**config.mk**
```make
export PLATFORM = asap7
export DESIGN_NAME = softmax_row_scheduler
export DESIGN_NICKNAME = d
export VERILOG_FILES = /design/src/rtl/softmax_pkg.sv /design/src/rtl/softmax_row_scheduler.sv
export SDC_FILE = /design/constraint.sdc
export NUM_CORES = 1
export LEC_CHECK = 0
export ABC_CLOCK_PERIOD_IN_PS = 310
export BUFFER_PORTS_ARGS = -buffer_cell BUFx2_ASAP7_75t_R
export CORE_MARGIN = 1
export CORE_UTILIZATION = 55
export CORNER = BC
export CTS_CLUSTER_SIZE = 24
export DETAILED_ROUTE_END_ITERATION = 10
export PLACE_DENSITY_LB_ADDON = 0.12
export REMOVE_ABC_BUFFERS = 1
export SLEW_MARGIN = 20
export SYNTH_ARGS = -nofsm -noshare
export SYNTH_HDL_FRONTEND = slang
export SYNTH_SLANG_ARGS = --single-unit
```
**constraint.sdc**
```tcl
# times in ps, capacitances in fF
create_clock -name clk_p -period 310 [get_ports clk_p]
set_input_delay 62 -clock clk_p [delete_from_list [all_inputs] [get_ports clk_p]]
set_output_delay 62 -clock clk_p [all_outputs]
set_load 10 [all_outputs]
```
**src/rtl/softmax_pkg.sv**
```systemverilog
// Shared definitions for the softmax row scheduler and row engine:
// pass codes, scheduler state encoding and width-derivation helpers.
package softmax_pkg;

   localparam logic [1:0] PH_MAX  = 2'd0;
   localparam logic [1:0] PH_SUM  = 2'd1;
   localparam logic [1:0] PH_NORM = 2'd2;

   typedef enum logic [1:0] {
      ST_IDLE  = 2'd0,
      ST_ISSUE = 2'd1,
      ST_WAIT  = 2'd2,
      ST_DONE  = 2'd3
   } sched_state_t;

   function automatic int unsigned clog2_f(input int unsigned v);
      int unsigned r;
      r = 0;
      for (int unsigned i = 0; i < 32; i++) begin
         if ((64'd1 << i) < 64'(v)) r = i + 32'd1;
      end
      return r;
   endfunction

   // A counter for a single value still needs one bit of storage.
   function automatic int unsigned width_f(input int unsigned v);
      return (clog2_f(v) == 0) ? 32'd1 : clog2_f(v);
   endfunction

   function automatic int unsigned addr_w_f(input int unsigned m, input int unsigned s1,
                                            input int unsigned s2);
      return width_f(m * s1 * s2);
   endfunction

   function automatic int unsigned row_w_f(input int unsigned m, input int unsigned s1);
      return width_f(m * s1);
   endfunction

endpackage

```
**src/rtl/softmax_row_scheduler.sv**
```systemverilog
// Walks every row of every matrix through the shared softmax engine,
// issuing MAX, SUM and NORM passes with per-beat element addresses.
module softmax_row_scheduler
   import softmax_pkg::*;
#(
   parameter int unsigned MATRIX_NUM    = 12,
   parameter int unsigned INPUT_SHAPE_1 = 128,
   parameter int unsigned INPUT_SHAPE_2 = 128,
   parameter int unsigned LANES         = 16,
   parameter int unsigned ADDR_W        = addr_w_f(MATRIX_NUM, INPUT_SHAPE_1, INPUT_SHAPE_2),
   parameter int unsigned ROW_W         = row_w_f(MATRIX_NUM, INPUT_SHAPE_1)
) (
   input  logic              clk_p,
   input  logic              rst_p,
   input  logic              start,
   input  logic              abort,
   output logic              busy,
   output logic              done,
   output logic              eng_vld,
   input  logic              eng_rdy,
   output logic [1:0]        eng_phase,
   output logic              eng_first,
   output logic              eng_last,
   output logic [ADDR_W-1:0] eng_addr,
   output logic [ROW_W-1:0]  eng_row,
   input  logic              eng_pass_done
);

   localparam int unsigned BEATS  = INPUT_SHAPE_2 / LANES;
   localparam int unsigned BEAT_W = width_f(BEATS);
   localparam int unsigned MAT_W  = width_f(MATRIX_NUM);
   localparam int unsigned RIN_W  = width_f(INPUT_SHAPE_1);

   localparam logic [BEAT_W-1:0] BEAT_LAST = BEAT_W'(BEATS - 1);
   localparam logic [MAT_W-1:0]  MAT_LAST  = MAT_W'(MATRIX_NUM - 1);
   localparam logic [RIN_W-1:0]  RIN_LAST  = RIN_W'(INPUT_SHAPE_1 - 1);
   localparam logic [ADDR_W-1:0] BEAT_STEP = ADDR_W'(LANES);
   localparam logic [ADDR_W-1:0] ROW_STEP  = ADDR_W'(INPUT_SHAPE_2);

   sched_state_t      state_q, state_d;
   logic [1:0]        phase_q, phase_d;
   logic [BEAT_W-1:0] beat_q,  beat_d;
   logic [MAT_W-1:0]  mat_q,   mat_d;
   logic [RIN_W-1:0]  rin_q,   rin_d;
   logic [ROW_W-1:0]  row_q,   row_d;
   logic [ADDR_W-1:0] base_q,  base_d;
   logic [ADDR_W-1:0] addr_q,  addr_d;

   logic last_beat;
   logic last_row;

   assign last_beat = (beat_q == BEAT_LAST);
   assign last_row  = (mat_q == MAT_LAST) && (rin_q == RIN_LAST);

   always_ff @(posedge clk_p) begin
      if (rst_p) begin
         state_q <= ST_IDLE;
         phase_q <= PH_MAX;
         beat_q  <= '0;
         mat_q   <= '0;
         rin_q   <= '0;
         row_q   <= '0;
         base_q  <= '0;
         addr_q  <= '0;
      end else begin
         state_q <= state_d;
         phase_q <= phase_d;
         beat_q  <= beat_d;
         mat_q   <= mat_d;
         rin_q   <= rin_d;
         row_q   <= row_d;
         base_q  <= base_d;
         addr_q  <= addr_d;
      end
   end

   always_comb begin
      state_d = state_q;
      phase_d = phase_q;
      beat_d  = beat_q;
      mat_d   = mat_q;
      rin_d   = rin_q;
      row_d   = row_q;
      base_d  = base_q;
      addr_d  = addr_q;

      unique case (state_q)
         ST_IDLE: begin
            if (start) begin
               state_d = ST_ISSUE;
               phase_d = PH_MAX;
               beat_d  = '0;
               mat_d   = '0;
               rin_d   = '0;
               row_d   = '0;
               base_d  = '0;
               addr_d  = '0;
            end
         end

         ST_ISSUE: begin
            if (eng_rdy) begin
               if (last_beat) begin
                  // Rewind to the row base so the next pass rereads the same row.
                  state_d = ST_WAIT;
                  beat_d  = '0;
                  addr_d  = base_q;
               end else begin
                  beat_d = beat_q + BEAT_W'(1);
                  addr_d = addr_q + BEAT_STEP;
               end
            end
         end

         ST_WAIT: begin
            if (eng_pass_done) begin
               unique case (phase_q)
                  PH_MAX: begin
                     phase_d = PH_SUM;
                     state_d = ST_ISSUE;
                  end
                  PH_SUM: begin
                     phase_d = PH_NORM;
                     state_d = ST_ISSUE;
                  end
                  default: begin
                     if (last_row) begin
                        // Clear the walk so the completion cycle shows an idle bus.
                        state_d = ST_DONE;
                        phase_d = PH_MAX;
                        mat_d   = '0;
                        rin_d   = '0;
                        row_d   = '0;
                        base_d  = '0;
                        addr_d  = '0;
                     end else begin
                        state_d = ST_ISSUE;
                        phase_d = PH_MAX;
                        row_d   = row_q + ROW_W'(1);
                        base_d  = base_q + ROW_STEP;
                        addr_d  = base_q + ROW_STEP;
                        if (rin_q == RIN_LAST) begin
                           rin_d = '0;
                           mat_d = mat_q + MAT_W'(1);
                        end else begin
                           rin_d = rin_q + RIN_W'(1);
                        end
                     end
                  end
               endcase
            end
         end

         default: begin
            state_d = ST_IDLE;
         end
      endcase

      if (abort && (state_q != ST_IDLE)) begin
         state_d = ST_IDLE;
         phase_d = PH_MAX;
         beat_d  = '0;
         mat_d   = '0;
         rin_d   = '0;
         row_d   = '0;
         base_d  = '0;
         addr_d  = '0;
      end
   end

   assign busy      = (state_q == ST_ISSUE) || (state_q == ST_WAIT);
   assign done      = (state_q == ST_DONE);
   assign eng_vld   = (state_q == ST_ISSUE);
   assign eng_phase = phase_q;
   assign eng_first = eng_vld && (beat_q == '0);
   assign eng_last  = eng_vld && last_beat;
   assign eng_addr  = addr_q;
   assign eng_row   = row_q;

endmodule

```
# After elaboration in Yosys (flattened, before gate mapping)
# Index checks and enable logic that the tools add are counted.
[totals]
ff_bits = 65
[op_classes]
add_sub_neg = 6
n_eq_ne = 13
mux = 40
reduce_logical = 20
[ops]
columns = ["operator", "n"]
rows = [
  ["$mux 18", 6],
  ["$pmux 18 s3", 1],
  ["$mux 11", 4],
  ["$pmux 18 s2", 1],
  ["$mux 7", 5],
  ["$pmux 11 s2", 1],
  ["$mux 4", 5],
  ["$add 18x5->18 const B", 1],
  ["$add 18x8->18 const B", 1],
  ["$mux 2", 8],
  ["$pmux 7 s2", 1],
  ["$add 11x1->11 const B", 1],
  ["$reduce_and 5->1", 2],
  ["$mux 3", 3],
  ["$pmux 2 s2", 2],
  ["$pmux 4 s2", 1],
  ["$reduce_and 4->1", 2],
  ["$add 7x1->7 const B", 1],
  ["$eq 7x7->1 const B", 1],
  ["$ne 2x2->1 const B", 3],
  ["$pmux 2 s3", 1],
  ["$pmux 3 s2", 1],
  ["$reduce_and 3->1", 2],
  ["$reduce_bool 2->1", 3],
  ["14 further kinds", 22],
]

# Longest topological paths before layout
[depth]
word_depth = 6
mapped_depth = 9
ltp_nobuf = 7

# Worst setup path before layout
# No wires, ideal clock.
[synth_timing]
path_kind = "register -> output"
startpoint = "register state_q[0]"
endpoint = "output port eng_first"
arrival_ps = 187.7
t_required_ps = 248.0
path_slack_ps = 60.3
path_stages_with_launch = 6
path_buffers = 1
path_cell_list = "DFFHQNx1 > INVx1 > BUFx2 > NAND2x1 > INVx1 > AND4x1"
[synth_via]
elab_chain_cells = 2
[synth_lines]
columns = ["item", "line", "source"]
rows = [
  ["start, declared", "softmax_row_scheduler.sv:40", "sched_state_t state_q, state_d;"],
  ["start signal, assigned", "softmax_row_scheduler.sv:66", "state_q <= state_d;"],
  ["$eq 2x1->1", "softmax_row_scheduler.sv:173", "assign eng_vld = (state_q == ST_ISSUE);"],
  ["net eng_vld", "softmax_row_scheduler.sv:19", "output logic eng_vld,"],
  ["$logic_and 1x1->1", "softmax_row_scheduler.sv:175", "assign eng_first = eng_vld && (beat_q == '0);"],
  ["end, declared", "softmax_row_scheduler.sv:22", "output logic eng_first,"],
]
# The timed path passes the listed nets, and every way through them passes these cells.

# Final worst setup path
[layout_timing]
startpoint = "register beat_q[0]"
endpoint = "output port eng_last"
[layout_via]
elab_chain_cells = 2
[layout_lines]
columns = ["item", "line", "source"]
rows = [
  ["start, declared", "softmax_row_scheduler.sv:42", "logic [BEAT_W-1:0] beat_q, beat_d;"],
  ["start signal, assigned", "softmax_row_scheduler.sv:68", "beat_q <= beat_d;"],
  ["$eq 3x3->1", "softmax_row_scheduler.sv:52", "assign last_beat = (beat_q == BEAT_LAST);"],
  ["$logic_and 1x1->1", "softmax_row_scheduler.sv:176", "assign eng_last = eng_vld && last_beat;"],
  ["end, declared", "softmax_row_scheduler.sv:23", "output logic eng_last,"],
]
# Every way passes these cells.

==> results.txt <==
Post-synthesis async set-or-reset flop share = 0
CTS Hold Bufs = 0
Post-Syn Instances = 416
Critical path buffer and inverter count = 2
CP max stage delay = 56 ps
1st-iter DRT viols = 110
Post-DP HPWL = 707 µm
Io pins = 42
DRT Wirelength = 966 µm
Die W = 11.7 µm
LEAKAGE = 36.3 nW
Final Cycle Share = 0.959
FP Rows = 35
Max-slew headroom = 0.731
Max clock buf depth = 2
Final GP Congestion = 0.556
Synth Flop Type = DFFHQNx1
Xor and xnor area share after synthesis = 0.0341
Layout cell share with drive strength beyond 1 = 0.311
# diodes = 0
Vias = 3790
Num CTS Buffers = 9
Remaining global-route overflow = 0
Clk slew on worst S/H paths = 28 ps
R2R Path End = mat_q[2]
Number of global-route vias before repair = 3468
Setup TNS = 0 ps
Reg2reg path depth = 5
Crit path required time = 248 ps
Setup crit start = beat_q[0]
CP max FO = 13
Yosys warning count = 1
Die area = 137 µm²
CP Launch Type = flop
H-tree depth = 3
Via-to-Cell Ratio = 7.15
Final net count = 461
Int Pwr = 0.000690 W
Hold Fails Final Rpt = 0
CP top delay family = buffers and inverters
Cell Area, Synth = 51.8 µm²
Die Ht = 11.7 µm
Slew Viols, Final = 0
Clk network pwr share = 0.292
Worst Setup End Kind = primary output
Synth Register Bits = 65
DRT Pass-1 Iters = 4
Worst EP arrival = 235 ps
Final setup viols = 0
Number of max-cap violations = 0
Power Dens Cells = 19100 nW/µm²
WS Path Type = flop to primary output
Post-synthesis sequential area ratio = 0.366
Drt drc = 0
TritonCTS clock tree = built
Total GRT Usage = 0.0892
Max Fclk = 3.36 GHz
Adder-Cell Fraction of Synth Area = 0
Cts repair resizes = 0
Net Sw Power = 0.000417 W
WHS Path Cells = 1
Sw Share = 0.377
Critical Path, Cell by Cell = OR3x1, OR3x1, INVx1, BUFx2
Hold WC Path Type = flop to flop
First-pass GRT wire length = 1600 µm
Worst skew pair latency = 47 ps
Area Growth Syn to Fin = 12.0%
Worst path depth = 4
R2R Setup Slk = 63 ps
Synth cell types = 37
Sequential share of power = 0.323
Largest family of logic cells by synthesized area = compound AO/OA/AOI/OAI gates
Core area = 91.3 µm²
Fin Hold WS = 35.1 ps
Clock Skew = 4.18 ps
Worst-margin pin slew = 86.1 ps
Worst R2R Start = rin_q[3]
PortBufs = 41
Minimum clock period = 297 ps
End point of the critical path = eng_last
Combinational power share = 0.385
Antenna-violating nets left = 0
Clk Tree Root Cell = BUFx2
Avg Cell Area, Syn = 0.125 µm²
Largest net degree at the start of global routing = 21
Routed len/inst = 1.82 µm
Outcome = finished, final reports clean
Compound-Gate Fraction of Synth Area = 0.270
# clock sinks = 65
Starting Density = 0.567
Max stage delay cell, worst path = DFFHQNx1
VDD IR max = 6700 µV
Critical Path Most Common Cell = OR3x1
Simple-Gate Fraction of Synth Area = 0.246
RSZ-0062 raised after global routing = false
Post-CTS Setup Bufs = 0
-- final cells by class --
| class | count | area, µm² |
|---|---|---|
| Clock buffer | 14 | 2.23 |
| Multi-Input combinational cell | 272 | 28.5 |
| Timing Repair Buffer | 46 | 3.43 |
| Fill cell | 490 | 33.3 |
| Inverter | 61 | 2.67 |
| Clock inverter | 2 | 0.204 |
| Sequential cell | 65 | 19.0 |
| Tap cell | 70 | 2.04 |
-- synth_stat cells, types with 2 or more instances --
cell type | count | area, µm²
BUFx6f | 2 | 0.292
BUFx2 | 14 | 1.02
AOI22x1 | 2 | 0.292
DFFHQNx1 | 65 | 19.0
OA21x2 | 17 | 1.74
AO221x1 | 5 | 0.729
AO32x1 | 7 | 0.816
NOR3x1 | 3 | 0.481
OAI22x1 | 5 | 0.729
OR4x1 | 10 | 1.02
XNOR2x2 | 8 | 1.28
INVx1 | 61 | 2.67
AND3x1 | 20 | 1.75
OR3x1 | 30 | 2.62
OR5x1 | 2 | 0.233
AO21x1 | 33 | 2.89
NAND2x1 | 14 | 1.22
OA33x2 | 2 | 0.292
OR4x2 | 2 | 0.233
AND2x2 | 20 | 1.75
AND4x1 | 4 | 0.408
NOR2x1 | 21 | 1.84
OAI21x1 | 18 | 2.10
AOI211x1 | 5 | 0.875
OA211x2 | 17 | 1.98
AOI21x1 | 7 | 0.816
AO22x1 | 3 | 0.394
OR2x2 | 8 | 0.700
XOR2x2 | 3 | 0.481
-- cells by family after synthesis --
family          after synthesis
buf+inv                      79
compound gates              123
simple gates                138
xor+xnor                     11
flops                        65
-- power by group through the flow --
stage	logic [W]	registers (W)	clock network, W
floorplan	0.000342	0.000379	0
global placement	0.000421	0.000371	0
detailed placement	0.000425	0.000371	0
CTS	0.000426	0.000358	0.000325
global route	0.000444	0.000359	0.000337
finish	0.000426	0.000358	0.000323
-- per-layer routing --
layer / wire length (µm) / vias up / GRT usage
M1: - / 1536 / -
M7: 0 / - / 0
M5: 27 / 0 / 0.0247
M4: 82 / 33 / 0.0265
M3: 472 / 199 / 0.177
M6: 0 / 0 / 0
M2: 384 / 2022 / 0.207
-- sequential cells by signal, indices dropped and copies added, names as in the netlist --
signal,cells
base_q,18
eng_addr,18
eng_row,11
rin_q,7
mat_q,4
beat_q,3
eng_phase,2
state_q,2
-- worst min-delay path by stage --
stage	start	endpoint
finish	base_q[0]	eng_addr[0]
global route	base_q[0]	eng_addr[0]
CTS	base_q[0]	eng_addr[0]
detailed placement	eng_addr[0]	eng_addr[0]
global placement	eng_addr[0]	eng_addr[0]
floorplan	eng_addr[0]	eng_addr[0]
-- placed cells by master, fill, tap and decap left out, types with 17 or more instances in the layout --
cell,synthesis,final
AND2x2,20,20
AND3x1,20,20
AO21x1,33,33
BUFx2,14,50
DFFHQNx1,65,65
INVx1,61,61
NOR2x1,21,21
OA211x2,17,17
OA21x2,17,17
OAI21x1,18,18
OR3x1,30,30
-- metrics by stage --
| stage | total power, W | util | cell area, µm² | cells | setup WS, ps |
|---|---|---|---|---|---|
| final | 0.00111 | 0.635 | 58.0 | 530 | 12.7 |
| after global routing | 0.00114 | 0.635 | 58.0 | 530 | 3.47 |
| after CTS | 0.00111 | 0.635 | 58.0 | 530 | 12.1 |
| after detailed placement | 0.000796 | 0.609 | 55.6 | 514 | 57.0 |
| after global placement | 0.000792 | 0.609 | 55.6 | 514 | 60.4 |
| after floorplan | 0.000722 | - | 50.1 | 398 | 26.1 |
-- worst register-to-register path: cells and delay by family, from the launching register on --
kind / cells / stage delay, ps
AND/OR/NAND/NOR: 3 / 125
flip-flops: 1 / 49
AO/OA/AOI/OAI: 2 / 72
Power figures use the tool's default switching activity.
